File: config.mk
export PLATFORM = ihp-sg13g2
export DESIGN_NAME = random_gen
export DESIGN_NICKNAME = d
export VERILOG_FILES = /design/src/rtl/random_gen_pkg.sv /design/src/rtl/random_gen.sv
export SDC_FILE = /design/constraint.sdc
export NUM_CORES = 1
export LEC_CHECK = 0
export ABC_AREA = 1
export ABC_CLOCK_PERIOD_IN_PS = 800
export BUFFER_PORTS_ARGS = -buffer_cell sg13g2_buf_4
export CORE_AREA = 18 18 81 84
export DETAILED_ROUTE_END_ITERATION = 10
export DIE_AREA = 0 0 99 102
export GPL_ROUTABILITY_DRIVEN = 0
export PLACE_DENSITY = 0.34
export SYNTH_ARGS = -nofsm -noshare
export SYNTH_HDL_FRONTEND = slang
export SYNTH_SLANG_ARGS = --single-unit
File: constraint.sdc
create_clock -name clk -period 0.8 [get_ports clk]
set_clock_uncertainty 0.05 [all_clocks]
set_input_delay 0.08 -clock clk [delete_from_list [all_inputs] [get_ports clk]]
set_output_delay 0.08 -clock clk [all_outputs]
set_load 0.01 [all_outputs]
File: src/rtl/random_gen_pkg.sv
// ============================================================================
//  Module : random_gen_pkg
//  Brief  : Shared defaults, state type and single-step LFSR function.
//  Rev    : 1.0  initial release
// ============================================================================
`default_nettype none

package random_gen_pkg;

   localparam int unsigned RG_DEFAULT_WIDTH = 8;
   localparam logic [RG_DEFAULT_WIDTH-1:0] RG_DEFAULT_TAPS = 8'hB8;

   typedef logic [RG_DEFAULT_WIDTH-1:0] rg_state_t;

   // One Fibonacci step: shift left, XOR of tapped bits enters at the LSB.
   function automatic rg_state_t lfsr_next(input rg_state_t state, input rg_state_t taps);
      return {state[RG_DEFAULT_WIDTH-2:0], ^(state & taps)};
   endfunction

endpackage

`default_nettype wire

File: src/rtl/random_gen.sv
// ============================================================================
//  Module : random_gen
//  Brief  : Free-running WIDTH-bit Fibonacci LFSR, seed loaded during reset.
//           Optional macro RANDOM_GEN_ZERO_GUARD_EN keeps the state nonzero.
//  Rev    : 1.0  initial release
// ============================================================================
`default_nettype none

module random_gen
   import random_gen_pkg::*;
#(
   parameter int unsigned           WIDTH = RG_DEFAULT_WIDTH,
   parameter logic [WIDTH-1:0]      TAPS  = WIDTH'(RG_DEFAULT_TAPS)
) (
   input  logic             clk,
   input  logic             rst_n,     // active-high despite the name
   input  logic [WIDTH-1:0] seed,
   output logic [WIDTH-1:0] rand_out
);

   logic [WIDTH-1:0] state_q;
   logic [WIDTH-1:0] state_d;
   logic [WIDTH-1:0] w_load;
   logic             w_fb;

   assign w_fb = ^(state_q & TAPS);

`ifdef RANDOM_GEN_ZERO_GUARD_EN
   // All-zero is the LFSR's lock-up state; substitute 1 on load and on step.
   assign w_load  = (seed == '0) ? WIDTH'(1) : seed;
   assign state_d = (state_q == '0) ? WIDTH'(1) : {state_q[WIDTH-2:0], w_fb};
`else
   assign w_load  = seed;
   assign state_d = {state_q[WIDTH-2:0], w_fb};
`endif

   always_ff @(posedge clk) begin
      if (rst_n) begin
         state_q <= w_load;
      end else begin
         state_q <= state_d;
      end
   end

   assign rand_out = state_q;

endmodule

`default_nettype wire

# After elaboration in Yosys (flattened, before gate mapping)
# Index checks and enable logic that the tools add are counted.
[totals] output_inout_bits=8 wordCells=3 register_bits=8 input_bits=10
[classes] n_reduce_logical=1 n_mux=1
[op_table] op="2-to-1 mux 8 bit" n=1
[op_table] op="XOR reduction 8 bit" n=1

# Longest topological paths before layout
# Gate-level depths: netlist (run 1).
[logic_depth] word_depth=2 ltp_mapped=4 ltp_nobuf=4

# Worst setup path after synthesis (run 1)
# No wires, ideal clock.
[synth_timing] path_type="register to register" start="register state_q[3] (netlist: rand_out[3])" end="register state_q[0] (netlist: rand_out[0])" required_ps=631 path_buffers=0 synth_period_minus_slack_ps=638 stages_incl_launch_ff=5 setup_ps=119 arrival_time_ps=469 path_slack_ps=162 path_cell_list="dfrbpq_1 -> xor2_1 -> nand2_1 -> nand3_1 -> nand2_1"
[synth_via] elab_chain_len=2
[synth_lines] item="start, declared" line_no="random_gen.sv:21" rtl="logic [WIDTH-1:0] state_q;"
[synth_lines] item="start signal, assigned" line_no="random_gen.sv:39" rtl="state_q <= w_load;"
[synth_lines] item="start signal, assigned" line_no="random_gen.sv:41" rtl="state_q <= state_d;"
[synth_lines] item="XOR reduction 8 bit" line_no="random_gen.sv:26" rtl="assign w_fb = ^(state_q & TAPS);"
[synth_lines] item="2-to-1 mux 8 bit" line_no="random_gen.sv:38" rtl="if (rst_n) begin"
# No other way between the ends.

# Worst setup path in the final report (run 1)
[layout_timing] start="register state_q[5] (netlist: rand_out[5])" end="register state_q[0] (netlist: rand_out[0])"
# Same word-level chain as after synthesis.

==> results.py, run 1 <==
metrics = {
    "outcome": {
        "outcome": "completed",
    },
    "floorplan": {
        "rows": 17,
        "taps": 0,
        "core_area_sq_um": 4010,
        "dieWidth_um": 99,
        "num_io_pins": 18,
        "fp.dieArea_sq_um": 10100,
        "die_y_um": 102,
        "start_util": 0.163,
    },
    "critical_path": {
        "setup.worst_path.end_class": "register",
        "crit_path_frequent_cell": "nand2_1",
        "cp_data_required_time_ns": 0.79,
        "startpoint_type": "register",
        "cpMaxStageDelayCell": "dfrbpq_1",
        "cp_cell_sequence": "xor2_1, nand2_1, nand3_1, nand2_1",
        "max_stage_delay_ns": 0.24,
        "crit_fanout": 4,
        "crit_arrival_ns": 0.67,
        "critPathKind": "reg -> reg",
    },
    "place": {
        "dp_hpwl_um": 1060,
        "dp.cells": 51,
        "io_buffers": 17,
        "placed_cell_area_sq_um": 934,
    },
    "pwr": {
        "p_leak_uw": 0.194,
        "powerDensity_nw_per_um2": 958,
        "finalPower_uw": 921,
        "ir_drop_v": 0.00298,
    },
    "finish": {
        "final_common_cell": "buf_4",
        "area_delta_synth_final_pct": 47.2,
        "diodes": 0,
        "fin_nets": 66,
        "fin_cells": 54,
        "largest_register_ffs": 8,
        "postLayoutCellArea_sq_um": 962,
        "drive_above_1_share": 0.389,
        "final_cell_mix": "buf_4 (17), dfrbpq_1 (8), tiehi (8)",
    },
    "grt": {
        "grt_max_degree": 8,
        "grt_pass1_wl_um": 1840,
        "overflow": 0,
        "antenna_found_initial": 0,
        "grt_pass1_vias": 262,
        "grt_use_total": 0.0198,
    },
    "cts": {
        "clk_pin_slew_worst_paths_ns": 0.05,
        "ctsHoldBuffers": 0,
        "cts-htree-levels": 1,
        "cts_max_path_buffers": 2,
        "postCtsSetupBuffers": 0,
        "cts_buffers": 3,
        "cts_tree": "built",
        "clk_latency_ns": 0.15,
        "cts_sinks": 8,
        "cts.repair.resized": 0,
        "root_buffer": "buf_2",
    },
    "drt": {
        "first_pass_iters": 3,
        "viasPerCell": 3.91,
        "drc_errors": 0,
        "vias": 211,
        "route.detailed.wl_per_inst_um": 22.7,
        "antenna_left": 0,
        "routed_wirelength_um": 1230,
        "drt_iter0_drc": 14,
    },
    "timing": {
        "drv_fanout": 0,
        "period_minus_slack_ns": 0.674,
        "slew_viol_final": 0,
        "finalSetupTns_ns": 0,
        "fin_hold_ws_ns": 0.0421,
        "worst_pin_slew_ns": 0.109,
        "finalHoldViolCount": 0,
        "max_freq_ghz": 1.48,
        "final-setup-viol-count": 0,
        "min_period_over_period": 0.842,
        "slew_headroom": 0.957,
        "rsz0062_at_grt": "false",
    },
    "synth": {
        "synth_top_area_cell": "dfrbpq_1",
        "synth_simple_gate_area_share": 0.0583,
        "yosysSeqAreaShare": 0.600,
        "synthMuxAreaShare": 0.197,
        "yosysWarningCount": 1,
        "yosys.area.top_type_share": 0.600,
        "synth_compound_area_frac": 0,
        "syn_inst": 27,
        "synth_area_sq_um": 653,
        "synth-xor-area-share": 0.0889,
        "ys_seq_elements": 8,
        "yosysUniqueCellTypes": 10,
        "synth_comb_area_leader": "multiplexers",
        "synth.area.top_cells": "dfrbpq_1 (60%), mux2_1 (17%), nand2_1 (4.4%), xnor2_1 (4.4%), xor2_1 (4.4%)",
        "syn_avg_cell_area_sq_um": 24.2,
    },
    "worst_hold_path": {
        "hold_path.class": "in -> reg",
    },
    "flow_run": {
        "max_cap_violations": 0,
    },
}
==> per-layer routing <==
metal | up-vias | wire length (um) | global-route usage
Metal4 | 0 | 0 | 0
Metal3 | 0 | 581 | 0.0360
Metal1 | 141 | - | -
Metal5 | - | 0 | 0
Metal2 | 70 | 645 | 0.0437
==> worst max-delay path: cells and delay by family, from the launching register on <==
kind / cells / cell delay [ns]
XOR/XNOR: 1 / 0.13
flip-flops: 1 / 0.24
AND/OR/NAND/NOR: 3 / 0.15
==> stage by stage <==
stage                     setup slack [ns]  utilization
after floorplan                      0.162            -
after global placement              0.0958        0.233
after detailed placement             0.110        0.233
after CTS                           0.0977        0.240
after global routing                0.0415        0.240
final                                0.126        0.240
==> report_power, final <==
| group | internal, uW | switching, uW |
|---|---|---|
| logic | 104 | 48.1 |
| clock network | 74.1 | 84.2 |
| registers | 585 | 25.0 |
==> final cells by class <==
type	count	area, sq um
Timing Repair Buffer	18	254
Inverter	1	5.44
Sequential cell	8	392
Fill cell	294	3050
Clock buffer	3	27.2
Tie cell	8	58.1
Multi-Input combinational cell	16	225
==> worst paths after layout <==
check / start / end / slack, ns / cells past startpoint
min reg2reg: rand_out[6]$_DFF_P_ / rand_out[7]$_DFF_P_ / 0.27 / 1
min: seed[0] / rand_out[0]$_DFF_P_ / 0.04 / 3
max reg2reg: rand_out[5]$_DFF_P_ / rand_out[0]$_DFF_P_ / 0.13 / 4
max: rand_out[5]$_DFF_P_ / rand_out[0]$_DFF_P_ / 0.13 / 4
==> synth_stat cells, drive strengths merged <==
cell	instances
nand3	1
inv	1
dfrbpq	8
nand2	4
tiehi	1
buf	1
xor2	2
xnor2	2
mux2	7
==> kinds of logic (layout without fill, tap and decap cells) <==
logic type / Yosys count / after routing
xor gates and xnor gates: 4 / 4
buffers and inverters: 2 / 22
DFF: 8 / 8
muxes: 7 / 7
other: 1 / 8
and+or+nand+nor: 5 / 5
No activity file was read; power rests on OpenSTA's default activity.
==> run 2, diff against run 1 <==
--- a/config.mk
+++ b/config.mk
@@ -5,14 +5,14 @@
 export SDC_FILE = /design/constraint.sdc
 export NUM_CORES = 1
 export LEC_CHECK = 0
-export ABC_AREA = 1
+export ABC_AREA = 0
 export ABC_CLOCK_PERIOD_IN_PS = 800
 export BUFFER_PORTS_ARGS = -buffer_cell sg13g2_buf_4
 export CORE_AREA = 18 18 81 84
 export DETAILED_ROUTE_END_ITERATION = 10
 export DIE_AREA = 0 0 99 102
 export GPL_ROUTABILITY_DRIVEN = 0
-export PLACE_DENSITY = 0.34
+export PLACE_DENSITY = 0.33
 export SYNTH_ARGS = -nofsm -noshare
 export SYNTH_HDL_FRONTEND = slang
 export SYNTH_SLANG_ARGS = --single-unit
==> run 2 against run 1 <==
Compared with the run above: sequential power up 0.7%; area after synthesis is 6.4% lower; fmax is 1.7% lower; non-clock buffer count stayed put; power increased by 1.1%; combinational power barely moved; routed wire length increased by 1.5%; critical path type unchanged.
==> results.py, run 2 <==
metrics = {
    "outcome": {
        "outcome": "completed",
    },
    "timing": {
        "max_freq_ghz": 1.46,
        "worst_pin_slew_ns": 0.0902,
        "period_minus_slack_ns": 0.685,
        "drv_fanout": 0,
        "fin_ws_ns": 0.115,
        "slew_viol_final": 0,
        "final-setup-viol-count": 0,
        "finalSetupTns_ns": 0,
        "finalHoldViolCount": 0,
        "slew_headroom": 0.964,
        "min_period_over_period": 0.857,
        "rsz0062_at_grt": "false",
    },
    "drt": {
        "route.detailed.wl_per_inst_um": 25.4,
        "drt_iter0_drc": 3,
        "viasPerCell": 4.43,
        "vias": 217,
        "dr_wl_metal4_um": 0,
        "drc_errors": 0,
        "wl_metal3_um": 743,
        "antenna_left": 0,
        "first_pass_iters": 2,
        "wl_metal2_um": 501,
        "routed_wirelength_um": 1250,
    },
    "pwr": {
        "ir_drop_v": 0.000939,
        "p_leak_uw": 0.197,
        "powerDensity_nw_per_um2": 1010,
    },
    "critical_path": {
        "rr_worst_depth": 3,
        "crit_fanout": 3,
        "setup.worst_path.end_class": "register",
        "cp_data_required_time_ns": 0.78,
        "startpoint_type": "register",
        "r2r_slack_ns": 0.11,
        "critPathKind": "reg -> reg",
        "r2r_end": "rand_out[0]$_DFF_P_",
        "crit_arrival_ns": 0.66,
        "r2r_start": "rand_out[4]$_DFF_P_",
    },
    "cts": {
        "cts_tree": "built",
        "clk_latency_ns": 0.15,
        "cts-htree-levels": 1,
        "cts.repair.resized": 0,
        "cts_max_path_buffers": 2,
        "cts_buffers": 3,
        "root_buffer": "buf_2",
        "ctsHoldBuffers": 0,
        "postCtsSetupBuffers": 0,
        "clk_pin_slew_worst_paths_ns": 0.05,
        "cts_sinks": 8,
    },
    "worst_hold_path": {
        "holdPathEnd": "rand_out[0]$_DFF_P_",
        "hold_depth": 3,
        "hold_path.class": "in -> reg",
        "min-delay-start": "seed[0]",
    },
    "grt": {
        "overflow": 0,
        "grt_max_degree": 9,
        "grt_pass1_wl_um": 1950,
        "grt_use_total": 0.0204,
        "grt_pass1_vias": 282,
        "antenna_found_initial": 0,
    },
    "synth": {
        "synth.area.top_cells": "dfrbpq_1 (64%), mux2_1 (18%), xnor2_1 (7.1%), buf_8 (3.9%), mux2_2 (3.3%)",
        "synth_most_common_cell": "dfrbpq_1",
        "syn_avg_cell_area_sq_um": 27.8,
        "synthFlopType": "dfrbpq_1",
        "yosysSeqAreaShare": 0.641,
        "ys_seq_elements": 8,
        "yosysWarningCount": 1,
        "synth_area_sq_um": 611,
        "syn_inst": 22,
        "yosys.area.top_type_share": 0.641,
        "synth_top_area_cell": "dfrbpq_1",
        "yosysUniqueCellTypes": 8,
        "ys_top_cells_by_count": "dfrbpq_1 (8), mux2_1 (6), xnor2_1 (3)",
    },
    "finish": {
        "final_common_cell": "buf_4",
        "area_delta_synth_final_pct": 50.4,
        "fin_nets": 61,
        "largest_register_ffs": 8,
        "diodes": 0,
        "final_cell_mix": "buf_4 (17), dfrbpq_1 (8), tiehi (8)",
        "drive_above_1_share": 0.429,
        "postLayoutCellArea_sq_um": 920,
    },
    "floorplan": {
        "num_io_pins": 18,
        "taps": 0,
        "dieWidth_um": 99,
        "rows": 17,
        "core_area_sq_um": 4010,
        "fp.dieArea_sq_um": 10100,
        "start_util": 0.152,
        "die_y_um": 102,
    },
    "place": {
        "post-place-ws_ns": 0.120,
        "dp_hpwl_um": 1070,
        "io_buffers": 17,
        "placed_cell_area_sq_um": 893,
    },
    "flow_run": {
        "max_cap_violations": 0,
    },
}
==> run 2: critical path, stage by stage (launching register included) <==
cell	delay, ns
dfrbpq_1	0.21
xnor2_1	0.11
xnor2_1	0.11
o21ai_1	0.08
==> run 2: worst max path at each step <==
| stage | startpoint | end | slack (ns) | depth (start not counted) |
|---|---|---|---|---|
| global route | rand_out[4]$_DFF_P_ | rand_out[0]$_DFF_P_ | 0.04 | 3 |
| global placement | rand_out[4]$_DFF_P_ | rand_out[0]$_DFF_P_ | 0.11 | 3 |
| floorplan | rand_out[4]$_DFF_P_ | rand_out[0]$_DFF_P_ | 0.16 | 3 |
| detailed placement | rand_out[4]$_DFF_P_ | rand_out[0]$_DFF_P_ | 0.12 | 3 |
| finish | rand_out[4]$_DFF_P_ | rand_out[0]$_DFF_P_ | 0.11 | 3 |
| CTS | rand_out[4]$_DFF_P_ | rand_out[0]$_DFF_P_ | 0.1 | 3 |
==> run 2: layer usage <==
metal   GRT usage  up-vias  part of all wire
Metal2     0.0357       91              0.40
Metal1          -      126                 -
Metal4          0        0                 0
Metal5          0        -                 0
Metal3     0.0446        0              0.60
==> run 2: final cells by class <==
type / instances / area, sq um
flip-flops and latches: 8 / 392
tie cells: 8 / 58.1
fillers: 283 / 3090
repair buffers: 18 / 254
multi-input cells: 12 / 189
clock buffers: 3 / 27.2
==> run 2: kinds of logic after synthesis <==
group,after synthesis,share of synthesized area
flops,8,0.641
mux,7,0.211
xor+xnor,3,0.0712
compound gates,1,0.0148
simple gates,1,0.0119
buf+inv,1,0.0386
other cells,1,0.0119
==> run 2: through the flow <==
| step | hold slack [ns] | util | std cells | power, uW |
|---|---|---|---|---|
| CTS | 0.0366 | 0.229 | 49 | 946 |
| detailed placement | 0.206 | 0.223 | 46 | 783 |
| global placement | 0.202 | 0.223 | 46 | 786 |
| global route | 0.0322 | 0.229 | 49 | 983 |
| finish | 0.0450 | 0.229 | 49 | 931 |
| floorplan | 0.129 | - | 29 | 686 |
==> run 2: power by group <==
part / switching (uW) / internal [uW]
Combinational: 50.0 / 106
Sequential: 23.5 / 591
Clock: 86.4 / 74.2
Total: 160 / 771
==> run 3, diff against run 2 <==
--- a/config.mk
+++ b/config.mk
@@ -13,6 +13,7 @@
 export DIE_AREA = 0 0 99 102
 export GPL_ROUTABILITY_DRIVEN = 0
 export PLACE_DENSITY = 0.33
+export SETUP_SLACK_MARGIN = 0.2
 export SYNTH_ARGS = -nofsm -noshare
 export SYNTH_HDL_FRONTEND = slang
 export SYNTH_SLANG_ARGS = --single-unit
==> run 3 against run 2 <==
Compared with the run above: design area up 7.5%; flip-flop and latch count is the same; cell count increased by 8.2%; global-route usage hardly changed; register-to-register slack better by 0.04 ns; utilization rose by 1.7 points; first-iteration DRC count rose to 6.3 times the previous value; largest cell class unchanged; largest power group unchanged.
==> results.py, run 3 (synthesis results as in run 2) <==
metrics = {
    "outcome": {
        "outcome": "completed",
    },
    "floorplan": {
        "core_area_sq_um": 4010,
        "fp.dieArea_sq_um": 10100,
        "taps": 0,
        "start_util": 0.152,
        "die_y_um": 102,
        "num_io_pins": 18,
        "dieWidth_um": 99,
        "rows": 17,
    },
    "timing": {
        "finalSetupTns_ns": 0,
        "final-setup-viol-count": 0,
        "min_period_over_period": 0.810,
        "slew_headroom": 0.966,
        "period_minus_slack_ns": 0.648,
        "finalHoldViolCount": 0,
        "rsz0062_at_grt": "true",
        "fin_ws_ns": 0.152,
        "drv_fanout": 0,
        "slew_viol_final": 0,
        "worst_pin_slew_ns": 0.0854,
        "fin_hold_ws_ns": 0.0293,
        "max_freq_ghz": 1.54,
    },
    "drt": {
        "first_pass_iters": 2,
        "drc_errors": 0,
        "vias": 216,
        "viasPerCell": 4.08,
        "antenna_left": 0,
        "drt_iter0_drc": 19,
        "routed_wirelength_um": 1340,
        "route.detailed.wl_per_inst_um": 25.3,
    },
    "cts": {
        "cts_buffers": 3,
        "clk_latency_ns": 0.16,
        "clk_pin_slew_worst_paths_ns": 0.06,
        "cts_max_path_buffers": 2,
        "cts-htree-levels": 1,
        "root_buffer": "buf_2",
        "cts_tree": "built",
        "cts_sinks": 8,
    },
    "finish": {
        "largest_register_ffs": 8,
        "final_common_cell": "buf_4",
        "postLayoutCellArea_sq_um": 989,
        "final_cell_mix": "buf_4 (14), tiehi (8), dfrbpq_2 (7)",
        "diodes": 0,
        "drive_above_1_share": 0.528,
        "area_delta_synth_final_pct": 61.7,
        "fin_nets": 64,
        "n_fill_cell": 286,
    },
    "place": {
        "placed_cell_area_sq_um": 898,
        "io_buffers": 17,
        "post-place-ws_ns": 0.143,
    },
    "pwr": {
        "powerDensity_nw_per_um2": 1010,
        "finalPower_uw": 1000,
        "p_leak_uw": 0.195,
        "ir_drop_v": 0.00288,
    },
    "critical_path": {
        "startpoint_type": "register",
        "setup.worst_path.end_class": "register",
        "critPathKind": "reg -> reg",
        "cp_data_required_time_ns": 0.79,
        "crit_fanout": 3,
        "crit_arrival_ns": 0.63,
    },
    "flow_run": {
        "max_cap_violations": 0,
    },
    "grt": {
        "antenna_found_initial": 0,
        "grt_max_degree": 9,
        "overflow": 0,
        "grt_pass1_wl_um": 1970,
        "grt_pass1_vias": 255,
        "grt_use_total": 0.0209,
    },
    "worst_hold_path": {
        "hold_path.class": "in -> reg",
    },
}
-- run 3: changes by cell type in the layout (fill, tap and decap cells not counted) --
cell	before	now
dfrbpq_1	8	1
dfrbpq_2	0	7
buf_1	1	5
buf_4	17	14
buf_8	0	3
-- run 3: layout make-up --
cell class	instances	area, sq um	area share
Sequential cell	8	405	0.409
Timing Repair Buffer	21	303	0.306
Multi-Input combinational cell	12	189	0.191
Tie cell	8	58.1	0.0587
Clock buffer	4	34.5	0.0349
-- run 3: timing repair --
action / CTS / global route
setup buffers: 1 / 2
pin swaps: 1 / 0
gates resized for setup: 2 / 5
hold buffers: 0 / 0
hold endpoints to repair: 0 / 0
endpoints found under the setup margin: 7 / 9
-- run 3: report_power, final --
part           switching (uW)  internal (uW)  total (uW)
Clock                    94.7           88.3         183
Sequential               26.9            603         630
Combinational            53.2            134         187
Total                     175            825        1000
-- run 3: final timing paths --
path                                          start                   to  slack, ns  cells past startpoint
worst max-delay path            rand_out[5]$_DFF_P_  rand_out[0]$_DFF_P_       0.15                      3
worst min register to register  rand_out[2]$_DFF_P_  rand_out[3]$_DFF_P_       0.28                      1
worst max register to register  rand_out[5]$_DFF_P_  rand_out[0]$_DFF_P_       0.15                      3
worst min-delay path                        seed[0]  rand_out[0]$_DFF_P_       0.03                      3
-- run 3: worst max-delay path, stage by stage (launching register included) --
cell and delay, ns:
dfrbpq_2 0.20, xnor2_1 0.10, xnor2_1 0.10, o21ai_1 0.07
-- run 3: metal layers --
layer	track usage	vias up	wire length, um
Metal3	0.0401	2	659
Metal5	0	-	0
Metal2	0.0433	81	680
Metal4	0	0	2
Metal1	-	133	-
-- run 3: stage by stage --
stage,cells,utilization
2_1_floorplan,29,-
6_report,53,0.247
3_3_place_gp,46,0.224
3_5_place_dp,46,0.224
5_1_grt,53,0.247
4_1_cts,51,0.235
